<file path="src/rtl/step_accum_ctrl_pkg.sv">
`default_nettype none
// ============================================================================
//  Module   : step_accum_ctrl_pkg
//  Purpose  : Shared constants for the step accumulator run controller:
//             FSM state encoding and default parameter values.
//  Revision : 1.0 - initial release
// ============================================================================
package step_accum_ctrl_pkg;

  // FSM state encoding (1-bit, two states)
  localparam logic [0:0] ST_IDLE = 1'b0;
  localparam logic [0:0] ST_RUN  = 1'b1;

  // Default parameter values
  localparam int WIDTH_DEF  = 8;
  localparam int STEP_DEF   = 10;
  localparam int LIMIT_DEF  = 100;
  localparam int PERIOD_DEF = 10;

endpackage : step_accum_ctrl_pkg
`default_nettype wire

</file>
<file path="src/rtl/step_accum_ctrl_period_tick.sv">
`default_nettype none
// ============================================================================
//  Module   : period_tick
//  Purpose  : Period counter. Counts 0..PERIOD-1 while enabled and flags the
//             last count of each period so the parent can act on that edge.
//  Ports    : clk  - clock, rising edge
//             rst  - asynchronous active-high reset
//             clr  - synchronous clear of the period counter
//             en   - count enable
//             tick - high while en=1 and the counter sits at PERIOD-1
//  Revision : 1.0 - initial release
// ============================================================================
module period_tick
  import step_accum_ctrl_pkg::*;
#(
  parameter int PERIOD = PERIOD_DEF
) (
  input  logic clk,
  input  logic rst,
  input  logic clr,
  input  logic en,
  output logic tick
);

  localparam int              c_CW   = (PERIOD > 2) ? $clog2(PERIOD) : 1;
  localparam logic [c_CW-1:0] c_LAST = c_CW'(PERIOD - 1);

  logic [c_CW-1:0] r_pcnt;
  logic            w_at_last;

  assign w_at_last = (r_pcnt == c_LAST);

  always_ff @(posedge clk or posedge rst) begin
    if (rst) begin
      r_pcnt <= '0;
    end else if (clr) begin
      r_pcnt <= '0;
    end else if (en) begin
      if (w_at_last) r_pcnt <= '0;
      else           r_pcnt <= r_pcnt + 1'b1;
    end
  end

  // Combinational: the parent registers its own tick output on this edge.
  assign tick = en & w_at_last;

endmodule : period_tick
`default_nettype wire

</file>
<file path="src/rtl/step_accum_ctrl.sv">
`default_nettype none
// ============================================================================
//  Module   : step_accum_ctrl
//  Purpose  : Run controller. After an accepted start, adds STEP to the
//             accumulator once every PERIOD cycles, saturating at LIMIT where
//             the run ends with a done pulse. An abort cancels the run at any
//             point and is acknowledged with a one-cycle abort_ack pulse.
//  Ports    : clk       - clock, rising edge
//             rst       - asynchronous active-high reset
//             start     - run request (accepted only in IDLE without abort)
//             abort     - cancel request (honoured only in RUN)
//             busy      - high while running
//             acc       - accumulator value
//             tick      - 1-cycle pulse when acc updates
//             tgl_out   - toggles on each tick while running, 0 otherwise
//             done      - 1-cycle pulse when acc reaches LIMIT
//             abort_ack - 1-cycle pulse when an abort is honoured
//  Revision : 1.0 - initial release
// ============================================================================
module step_accum_ctrl
  import step_accum_ctrl_pkg::*;
#(
  parameter int WIDTH  = WIDTH_DEF,
  parameter int STEP   = STEP_DEF,
  parameter int LIMIT  = LIMIT_DEF,
  parameter int PERIOD = PERIOD_DEF
) (
  input  logic             clk,
  input  logic             rst,
  input  logic             start,
  input  logic             abort,
  output logic             busy,
  output logic [WIDTH-1:0] acc,
  output logic             tick,
  output logic             tgl_out,
  output logic             done,
  output logic             abort_ack
);

  // One extra bit so acc+STEP cannot wrap before the LIMIT compare.
  localparam logic [WIDTH:0]   c_STEP_EXT  = (WIDTH+1)'(STEP);
  localparam logic [WIDTH:0]   c_LIMIT_EXT = (WIDTH+1)'(LIMIT);
  localparam logic [WIDTH-1:0] c_LIMIT     = WIDTH'(LIMIT);

  logic [0:0]       r_state;
  logic             r_busy;
  logic [WIDTH-1:0] r_acc;
  logic             r_tick;
  logic             r_tgl;
  logic             r_done;
  logic             r_abort_ack;

  logic             w_accept;
  logic             w_cancel;
  logic             w_pt_clr;
  logic             w_pt_en;
  logic             w_tick_edge;
  logic [WIDTH:0]   w_sum;

  assign w_accept = (r_state == ST_IDLE) & start & ~abort;
  assign w_cancel = (r_state == ST_RUN) & abort;

  // Abort suppresses counting on its edge so a coincident tick is dropped.
  assign w_pt_clr = w_accept | w_cancel;
  assign w_pt_en  = (r_state == ST_RUN) & ~abort;

  period_tick #(
    .PERIOD (PERIOD)
  ) u_period_tick (
    .clk  (clk),
    .rst  (rst),
    .clr  (w_pt_clr),
    .en   (w_pt_en),
    .tick (w_tick_edge)
  );

  assign w_sum = {1'b0, r_acc} + c_STEP_EXT;

  always_ff @(posedge clk or posedge rst) begin
    if (rst) begin
      r_state     <= ST_IDLE;
      r_busy      <= 1'b0;
      r_acc       <= '0;
      r_tick      <= 1'b0;
      r_tgl       <= 1'b0;
      r_done      <= 1'b0;
      r_abort_ack <= 1'b0;
    end else begin
      // Pulse outputs default low each cycle.
      r_tick      <= 1'b0;
      r_done      <= 1'b0;
      r_abort_ack <= 1'b0;
      case (r_state)
        ST_IDLE: begin
          if (w_accept) begin
            r_state <= ST_RUN;
            r_busy  <= 1'b1;
            r_acc   <= '0;
            r_tgl   <= 1'b0;
          end
        end
        ST_RUN: begin
          if (abort) begin
            r_state     <= ST_IDLE;
            r_busy      <= 1'b0;
            r_abort_ack <= 1'b1;
            r_tgl       <= 1'b0;
          end else if (w_tick_edge) begin
            r_tick <= 1'b1;
            if (w_sum >= c_LIMIT_EXT) begin
              r_acc   <= c_LIMIT;
              r_done  <= 1'b1;
              r_state <= ST_IDLE;
              r_busy  <= 1'b0;
              r_tgl   <= 1'b0;
            end else begin
              r_acc <= w_sum[WIDTH-1:0];
              r_tgl <= ~r_tgl;
            end
          end
        end
        default: begin
          r_state <= ST_IDLE;
          r_busy  <= 1'b0;
        end
      endcase
    end
  end

  assign busy      = r_busy;
  assign acc       = r_acc;
  assign tick      = r_tick;
  assign tgl_out   = r_tgl;
  assign done      = r_done;
  assign abort_ack = r_abort_ack;

endmodule : step_accum_ctrl
`default_nettype wire

</file>
<file path="config.mk">
export PLATFORM = asap7
export DESIGN_NAME = step_accum_ctrl
export DESIGN_NICKNAME = d
export VERILOG_FILES = /design/src/rtl/step_accum_ctrl_pkg.sv /design/src/rtl/step_accum_ctrl_period_tick.sv /design/src/rtl/step_accum_ctrl.sv
export SDC_FILE = /design/constraint.sdc
export NUM_CORES = 1
export LEC_CHECK = 0
export ABC_CLOCK_PERIOD_IN_PS = 320
export BUFFER_PORTS_ARGS = -buffer_cell BUFx2_ASAP7_75t_R
export CAP_MARGIN = 15
export CORE_MARGIN = 0.75
export CORE_UTILIZATION = 25
export CORNER = BC
export DETAILED_ROUTE_END_ITERATION = 7
export GPL_TIMING_DRIVEN = 0
export HOLD_SLACK_MARGIN = 2.0
export PLACE_DENSITY_LB_ADDON = 0.08
export SKIP_CTS_REPAIR_TIMING = 1
export SYNTH_ARGS = -nofsm -noshare
export SYNTH_HDL_FRONTEND = slang
export SYNTH_HIERARCHICAL = 1
export SYNTH_MINIMUM_KEEP_SIZE = 0
export SYNTH_SLANG_ARGS = --single-unit
export TNS_END_PERCENT = 20
</file>
<file path="constraint.sdc">
# times in ps, capacitances in fF
create_clock -name clk -period 320 [get_ports clk]
set_input_delay 64 -clock clk [delete_from_list [all_inputs] [get_ports clk]]
set_output_delay 64 -clock clk [all_outputs]
set_load 5 [all_outputs]
</file>
# Word level (Yosys, flattened, before mapping)
# Cells that the tools add are included.
[totals]
wordCells = 62
output_inout_bits = 13
register_bits = 18
input_bits = 4
[classes]
bitwise_logic = 9
order_cmp = 1
add_sub_neg = 2
n_reduce_logical = 4
mux = 32
eq_ne = 6
[op_table]
columns = ["operator", "n"]
rows = [
  ["8-bit 2-to-1 mux", 4],
  ["1-bit 2-to-1 mux", 21],
  ["8-bit one-hot mux with 2 select lines", 1],
  ["4-bit 2-to-1 mux", 3],
  ["8-bit by 4-bit adder with 9-bit output (second input constant)", 1],
  ["9-bit by 7-bit greater-or-equal comparator with 1-bit output (second input constant)", 1],
  ["3-bit by 2-bit != test with 1-bit output (second input constant)", 2],
  ["1-bit one-hot mux with 2 select lines", 3],
  ["3-bit AND reduction", 2],
  ["1-bit AND", 5],
  ["4-bit by 1-bit adder with 4-bit output (second input constant)", 1],
  ["4-bit equality test (second input constant)", 1],
  ["2-bit != test (second input constant)", 2],
  ["1-bit inverter", 3],
  ["2-bit by 1-bit != test with 1-bit output (second input constant)", 1],
  ["2-bit AND reduction", 1],
  ["2-bit nonzero test", 1],
  ["1-bit OR", 1],
]

# Logic depth before layout (Yosys ltp)
# Gate-level depths: netlist of run 1.
[logic_depth]
depth_word = 6
ltp_mapped = 10
mapped_depth_nobuf = 8

# Cells and area by module
# Netlist of run 1, hierarchy kept.
[by_module_without_submodules]
columns = ["mod", "n_inst", "seq_area_each_um2", "area_each_um2", "cells_per_inst"]
rows = [
  ["step_accum_ctrl", 1, 4.549, 9.710, 74],
  ["period_tick", 1, 1.516, 3.426, 26],
]

# Least setup slack after synthesis of run 1
# OpenSTA, ideal clock, no wires.
[synth_timing]
kind = "in2reg"
from = "input abort"
to = "register r_acc[5], in the netlist acc[5]"
n_path_buf = 1
setup_time_ps = 5.9
setup_slack_ps = 72.8
required_ps = 314.1
arrival_time_ps = 241.2
path_stages = 9
cell_sequence = "NOR2x1 INVx2 NOR2x1 AND4x1 BUFx2 INVx1 OR5x1 OR2x2 OA211x2"
[synth_via]
elab_chain_len = 5
elab_cells_between_ends = 8
classes_between = "eq/ne: 3; bitwise: 4; reduce/logical: 1"
[synth_rtl]
columns = ["element", "line", "text"]
rows = [
  ["from (decl)", "step_accum_ctrl.sv:31", "input logic abort,"],
  ["1-bit inverter", "step_accum_ctrl.sv:65", "assign w_pt_en = (r_state == ST_RUN) & ~abort;"],
  ["1-bit AND", "step_accum_ctrl.sv:65", ""],
  ["1-bit AND", "step_accum_ctrl_period_tick.sv:45", "assign tick = en & w_at_last;"],
  ["named net w_tick_edge", "step_accum_ctrl.sv:57", "logic w_tick_edge;"],
  ["2-bit by 1-bit != test with 1-bit output (no source line)", "--", ""],
  ["3-bit AND reduction (no source line)", "--", ""],
  ["to (signal assigned)", "step_accum_ctrl.sv:111", "r_acc <= c_LIMIT;"],
  ["to (signal assigned)", "step_accum_ctrl.sv:117", "r_acc <= w_sum[WIDTH-1:0];"],
  ["to (decl)", "step_accum_ctrl.sv:47", "logic [WIDTH-1:0] r_acc;"],
]
# The timed path passes the listed nets, and every way through them passes these cells.
# A chain may end at the register's enable or synchronous reset.

# Worst setup path after layout of run 1
[layout_timing]
from = "register r_state"
to = "register r_acc[5], in the netlist acc[5]"
[layout_via]
elab_cells_between_ends = 10
classes_between = "eq/ne: 3; mux: 1; bitwise: 5; reduce/logical: 1"
[layout_lines]
columns = ["element", "line", "text"]
rows = [
  ["from (decl)", "step_accum_ctrl.sv:45", "logic [0:0] r_state;"],
  ["from (signal assigned)", "step_accum_ctrl.sv:81", "r_state <= ST_IDLE;"],
  ["from (signal assigned)", "step_accum_ctrl.sv:96", "r_state <= ST_RUN;"],
  ["from (signal assigned)", "step_accum_ctrl.sv:104", "r_state <= ST_IDLE;"],
  ["1-bit AND", "step_accum_ctrl.sv:65", ""],
  ["named net w_pt_en", "step_accum_ctrl.sv:56", "logic w_pt_en;"],
  ["1-bit AND", "step_accum_ctrl_period_tick.sv:45", ""],
  ["named net w_tick_edge", "step_accum_ctrl.sv:57", ""],
  ["2-bit by 1-bit != test with 1-bit output (no source line)", "--", ""],
  ["3-bit AND reduction (no source line)", "--", ""],
]
# The timed path passes the listed nets, and every way through them passes these cells.

==> results.json, run 1 <==
{
  "status": "complete, no violations",
  "grt_pass1_vias": 829,
  "via_count": 884,
  "grt_overflow": 0,
  "wl_m3_um": 100,
  "route.detailed.drc": 0,
  "synth_most_common_cell": "INVx1",
  "rsz0062_at_grt": "false",
  "worstPathArrival_ps": 287,
  "rows": 26,
  "max_slew.worst_pin.slew_ps": 74.0,
  "finalSetupViolations": 0,
  "endpoint_kind": "flip-flop",
  "io_pins": 17,
  "antennaDiodeCount": 0,
  "timing.slew.headroom": 0.769,
  "ys_async_sr_fraction": 1.00,
  "irDropWorstVdd_mv": 1.94,
  "crit_fanout": 7,
  "leakage_uw": 0.00779,
  "critPathMostFrequentCell": "NOR2x1",
  "synth_top_area_cell": "DFFASRHQNx1",
  "drt-m2-wl_um": 113,
  "yosysWarnings": 33,
  "dieArea_um2": 76.5,
  "drt_wl_total_um": 237,
  "power_uw": 170,
  "htree_levels": 1,
  "postSynthCellCount": 100,
  "drive_gt1_frac": 0.271,
  "fin_tns_setup_ps": 0,
  "dr.pass1.iters": 2,
  "grt_max_degree": 13,
  "drt-wirelength-per-cell_um": 1.28,
  "fin_worst_skew_ps": 3.20,
  "fin_crit_sh": 0.802,
  "crit_slowest_cell": "DFFASRHQNx1",
  "synth_area_um2": 13.1,
  "crit_chain": "BUFx3, NOR2x1, INVx2, NOR2x1, AND4x1, BUFx2, INVx1, OR5x1, OR2x2, OA211x2",
  "dr_wl_m4_um": 19,
  "nets": 138,
  "cts_tree": "built",
  "crit_type": "flip-flop to flip-flop",
  "dp_hpwl_um": 186,
  "path_clk_slew_ps": 21,
  "worst_ep_required_time_ps": 350,
  "drt-initial-drc-count": 19,
  "fin_cells": 185,
  "fp.coreArea_um2": 50.8,
  "finalHoldViolations": 0,
  "start_util": 0.259,
  "fmax_mhz": 3900,
  "cts_made_buffers": 3,
  "port-buffer-count": 14,
  "slew_violations": 0,
  "insertion_delay_ps": 33,
  "pre_cts_ws_ps": 40.3,
  "synth.area.top_cells": "DFFASRHQNx1, INVx1, NAND2x1",
  "fin_crit_ps": 257,
  "die_height_um": 8.75,
  "die_w_um": 8.75,
  "layout_setup_ws_ps": 63.3,
  "viasPerCell": 4.78,
  "yosysUniqueCellTypes": 28,
  "dp.cells": 181,
  "syn_avg_cell_area_um2": 0.131,
  "p_per_area_nw_per_um2": 10100,
  "hold_slack_ps": 31.2,
  "track_usage": 0.0413,
  "synthFlopType": "DFFASRHQNx1",
  "clock-sinks": 16,
  "grt_pass1_wl_um": 392,
  "clockBufferDepth": 2,
  "postRouteAntennaNets": 0,
  "slowest_delay_ps": 41,
  "gp_congestion": 0.485,
  "worst_setup_path_start_kind": "flip-flop",
  "synth_seq_cells": 16,
  "area_growth_pct": 27.3,
  "yosysTopAreaCellShare": 0.462,
  "ys_seq_area_frac": 0.462,
  "synth_commonest_cells": "INVx1, DFFASRHQNx1, NAND2x1",
  "maxCapViolCount": 0,
  "cts_root_buffer": "BUFx2",
  "hold_class": "input port to asynchronous set/reset pin"
}
==> worst max-delay path: cells and delay by family, from the launching register on <==
| kind | cells | cell delay, ps |
|---|---|---|
| buf+inv | 4 | 64 |
| compound gates | 1 | 22 |
| simple gates | 5 | 124 |
| flops | 1 | 41 |
==> placed cells by master, fill, tap and decap left out <==
master       instances
INVx2                1
AO32x1               3
XNOR2x2              1
AOI211x1             1
AND4x1               1
BUFx2               20
BUFx8                1
AO21x1               6
AOI22x1              1
INVx1               20
DFFASRHQNx1         16
OR5x1                1
NOR2x1               6
AND2x2               4
TIELOx1              2
AND3x1               4
OR2x2                2
AO221x1              1
NAND2x1              9
AOI21x1              2
BUFx6f               1
XNOR2x1              1
OAI21x1              3
OA211x2              1
OR4x1                1
TIEHIx1             16
OA21x2               4
BUFx3                1
OR3x1                3
==> cells by family after synthesis <==
logic type | count (synthesis) | share of synthesized area
buf+inv | 26 | 0.105
simple gates | 31 | 0.211
other cells | 3 | 0.00999
compound gates | 22 | 0.186
xor+xnor | 2 | 0.0255
flops | 16 | 0.462
==> sequential cells by signal, indices dropped and copies added, names as in the netlist <==
name	count
acc	6
u_period_tick/r_pcnt	4
abort_ack	1
busy	1
done	1
r_state	1
tgl_out	1
tick	1
==> area by class of cell <==
class	instances	area (um^2)
plain buffers	5	0.452
clock buffers	4	0.394
fillers	268	34.1
inverters	21	0.933
multi-input cells	55	5.55
flip-flops and latches	16	6.07
well taps	52	1.52
tie cells	18	0.787
repair buffers	14	1.02
==> through the flow <==
step | utilization | cell area [um^2]
global route | 0.329 | 16.7
floorplan | - | 13.8
global placement | 0.321 | 16.3
finish | 0.329 | 16.7
detailed placement | 0.321 | 16.3
CTS | 0.329 | 16.7
==> path summary, 6_finish.rpt <==
kind / depth (start not counted) / end / slack [ps] / start
max reg2reg: 10 / acc[5]$_DFFE_PP0P_ / 63 / r_state$_DFF_PP0_
min: 2 / u_period_tick/r_pcnt[0]$_DFFE_PP0P_ / 31 / rst
min in group clk: 1 / acc[6]$_DFFE_PP0P_ / 40 / acc[6]$_DFFE_PP0P_
min reg2reg: 1 / acc[6]$_DFFE_PP0P_ / 40 / acc[6]$_DFFE_PP0P_
max in group asynchronous: 2 / abort_ack$_DFF_PP0_ / 260 / rst
max: 10 / acc[5]$_DFFE_PP0P_ / 63 / r_state$_DFF_PP0_
==> per-layer routing <==
layer | vias to the layer above | share of wire | global-route usage
M6 | 0 | 0 | 0
M7 | - | 0 | 0
M3 | 37 | 0.42 | 0.0682
M4 | 7 | 0.080 | 0.0177
M5 | 0 | 0.017 | 0.0158
M1 | 363 | - | -
M2 | 477 | 0.48 | 0.102
==> where the power goes <==
group / switching, uW / internal (uW) / total, uW
combinational: 29.9 / 20.4 / 50.3
sequential: 9.20 / 58.4 / 67.6
clock: 25.0 / 26.7 / 51.7
(Power assumes the default switching activity.)
==> inputs of run 2 (changes only) <==
Settings changed: ABC_AREA set to 1, ABC_CLOCK_PERIOD_IN_PS 320 to 255.
Clock period 320 ps to 255 ps, I/O delays scaled along.
==> run 2 against run 1 <==
Compared with the run above:
- routed wire length is 5.5% higher
- via count up 8.6%
- global-route usage fell by 0.076 points
- total power up 85%
- critical path depth is 2 lower
- area after synthesis grew 14%
- clock power shrank 10%
- critical path type unchanged
- largest power group is now combinational cells
==> results.json, run 2 <==
{
  "via_count": 960,
  "start_util": 0.256,
  "critical_path.startpoint": "r_state$_DFF_PP0_",
  "grt_pass1_wl_um": 437,
  "dp_hpwl_um": 209,
  "hold_class": "input port to asynchronous set/reset pin",
  "dp.cells": 199,
  "finalHoldViolations": 0,
  "synthFlopType": "DFFASRHQNx1",
  "clockBufferDepth": 2,
  "yosysUniqueCellTypes": 25,
  "fmax_mhz": 4350,
  "synth_seq_cells": 16,
  "largest_reg_flops": 6,
  "r2r_start": "r_state$_DFF_PP0_",
  "synth_commonest_cells": "INVx1, DFFASRHQNx1, NAND2x1, OAI21x1, NOR2x1",
  "clock_power_share": 0.148,
  "synth_area_um2": 15.0,
  "port-buffer-count": 14,
  "rsz0062_at_grt": "false",
  "crit_fanout": 7,
  "grt_pass1_vias": 988,
  "fin_worst_skew_ps": 2.28,
  "worstPathArrival_ps": 249,
  "fin_crit_sh": 0.901,
  "insertion_delay_ps": 32,
  "area_growth_pct": 23.6,
  "die_w_um": 9.24,
  "rows": 28,
  "yosysTopAreaCellShare": 0.405,
  "io_pins": 17,
  "syn_avg_cell_area_um2": 0.131,
  "path_clk_slew_ps": 21,
  "fin_crit_ps": 230,
  "reg2reg_depth": 8,
  "yosysWarnings": 33,
  "leakage_uw": 0.00829,
  "p_switching_uw": 147,
  "postRouteAntennaNets": 0,
  "cts_made_buffers": 3,
  "worst_setup_path_start_kind": "flip-flop",
  "viasPerCell": 4.75,
  "clock-sinks": 16,
  "swShare": 0.469,
  "final_cell_mix": "INVx1, BUFx2, DFFASRHQNx1, TIEHIx1",
  "die_height_um": 9.24,
  "slew_violations": 0,
  "postSynthCellCount": 114,
  "status": "complete, no violations",
  "fp.coreArea_um2": 58.4,
  "reg2reg_to": "acc[4]$_DFFE_PP0P_",
  "critPathCapture": "acc[4]$_DFFE_PP0P_",
  "fin_cells": 202,
  "drt-wirelength-per-cell_um": 1.24,
  "maxCapViolCount": 0,
  "nets": 152,
  "gp_congestion": 0.497,
  "seqPwrFrac": 0.390,
  "grt_max_degree": 13,
  "cts_tree": "built",
  "final_common_cell": "INVx1",
  "p_comb_frac": 0.462,
  "nFillCells": 286,
  "track_usage": 0.0406,
  "synth_most_common_cell": "INVx1",
  "drt-initial-drc-count": 17,
  "irDropWorstVdd_mv": 2.08,
  "endpoint_kind": "flip-flop",
  "ys_async_sr_fraction": 1.00,
  "grt_overflow": 0,
  "worst_ep_required_time_ps": 275,
  "synth.area.top_cells": "DFFASRHQNx1, OAI21x1, INVx1",
  "antennaDiodeCount": 0,
  "finalSetupViolations": 0,
  "fin_tns_setup_ps": 0,
  "dr.pass1.iters": 2,
  "drt_wl_total_um": 250,
  "dieArea_um2": 85.3,
  "cts_root_buffer": "BUFx2",
  "crit_type": "flip-flop to flip-flop",
  "p_per_area_nw_per_um2": 17000,
  "r2r_slack_ps": 25,
  "synth_top_area_cell": "DFFASRHQNx1",
  "ys_seq_area_frac": 0.405,
  "drive_gt1_frac": 0.274,
  "timing.slew.headroom": 0.750,
  "route.detailed.drc": 0,
  "p_int_uw": 167,
  "htree_levels": 1,
  "max_slew.worst_pin.slew_ps": 80.1
}
-- run 2: critical path: stages (launching register included) --
cell and delay (ps):
DFFASRHQNx1 63, NOR2x2 27, NAND3x1 25, NOR2x1 22, NAND2x2 27, AND2x4 22
INVx2 7, OA21x2 15, NOR2x2 7
-- run 2: how the worst min path moves through the flow --
stage | start | endpoint | depth (start not counted)
after floorplan | rst | u_period_tick/r_pcnt[0]$_DFFE_PP0P_ | 1
after global placement | busy$_DFFE_PP0P_ | busy$_DFFE_PP0P_ | 3
after detailed placement | busy$_DFFE_PP0P_ | busy$_DFFE_PP0P_ | 3
after CTS | rst | u_period_tick/r_pcnt[3]$_DFFE_PP0P_ | 2
after global routing | rst | u_period_tick/r_pcnt[3]$_DFFE_PP0P_ | 2
final | rst | u_period_tick/r_pcnt[3]$_DFFE_PP0P_ | 2
-- run 2: cell type report --
type	instances	area, um^2	area share
Multi-Input combinational cell	65	7.32	0.396
Sequential cell	16	6.07	0.328
Clock buffer	3	0.219	0.0118
Inverter	28	1.30	0.0702
Tap cell	56	1.63	0.0883
Buffer	2	0.146	0.00789
Timing Repair Buffer	14	1.02	0.0552
Tie cell	18	0.787	0.0426
-- run 2: power by group through the flow --
stage	clock (uW)	combinational, uW	sequential, uW
after floorplan	0	125	123
after global placement	0	146	125
after detailed placement	0	146	125
after CTS	47.7	147	123
after global routing	50.3	153	124
final	46.3	145	123
-- run 2: per-layer routing --
| metal | vias to the layer above | routed length (um) | GRT usage |
|---|---|---|---|
| M7 | - | 0 | 0 |
| M6 | 0 | 0 | 0 |
| M5 | 0 | 8 | 0.0175 |
| M4 | 11 | 12 | 0.0133 |
| M3 | 31 | 122 | 0.0770 |
| M2 | 530 | 106 | 0.0902 |
| M1 | 388 | - | - |
-- run 2: logic make-up after synthesis --
| kind of cell | Yosys count | synth area share |
|---|---|---|
| DFF | 16 | 0.405 |
| other | 3 | 0.00877 |
| xor gates and xnor gates | 2 | 0.0224 |
| buffers and inverters | 30 | 0.0965 |
| and+or+nand+nor | 38 | 0.283 |
| AOI/OAI and AO/OA | 25 | 0.184 |
-- run 2: through the flow --
step           area (um^2)  hold slack, ps  utilization  setup slack [ps]  total power [uW]
3_5_place_dp          18.3            46.6        0.313              23.1               272
6_report              18.5            18.9        0.317              25.3               314
4_1_cts               18.5            18.4        0.317              23.5               317
5_1_grt               18.5            17.8        0.317              16.9               328
3_3_place_gp          18.3            45.6        0.313              24.3               271
2_1_floorplan         15.6            46.3            -              42.6               248
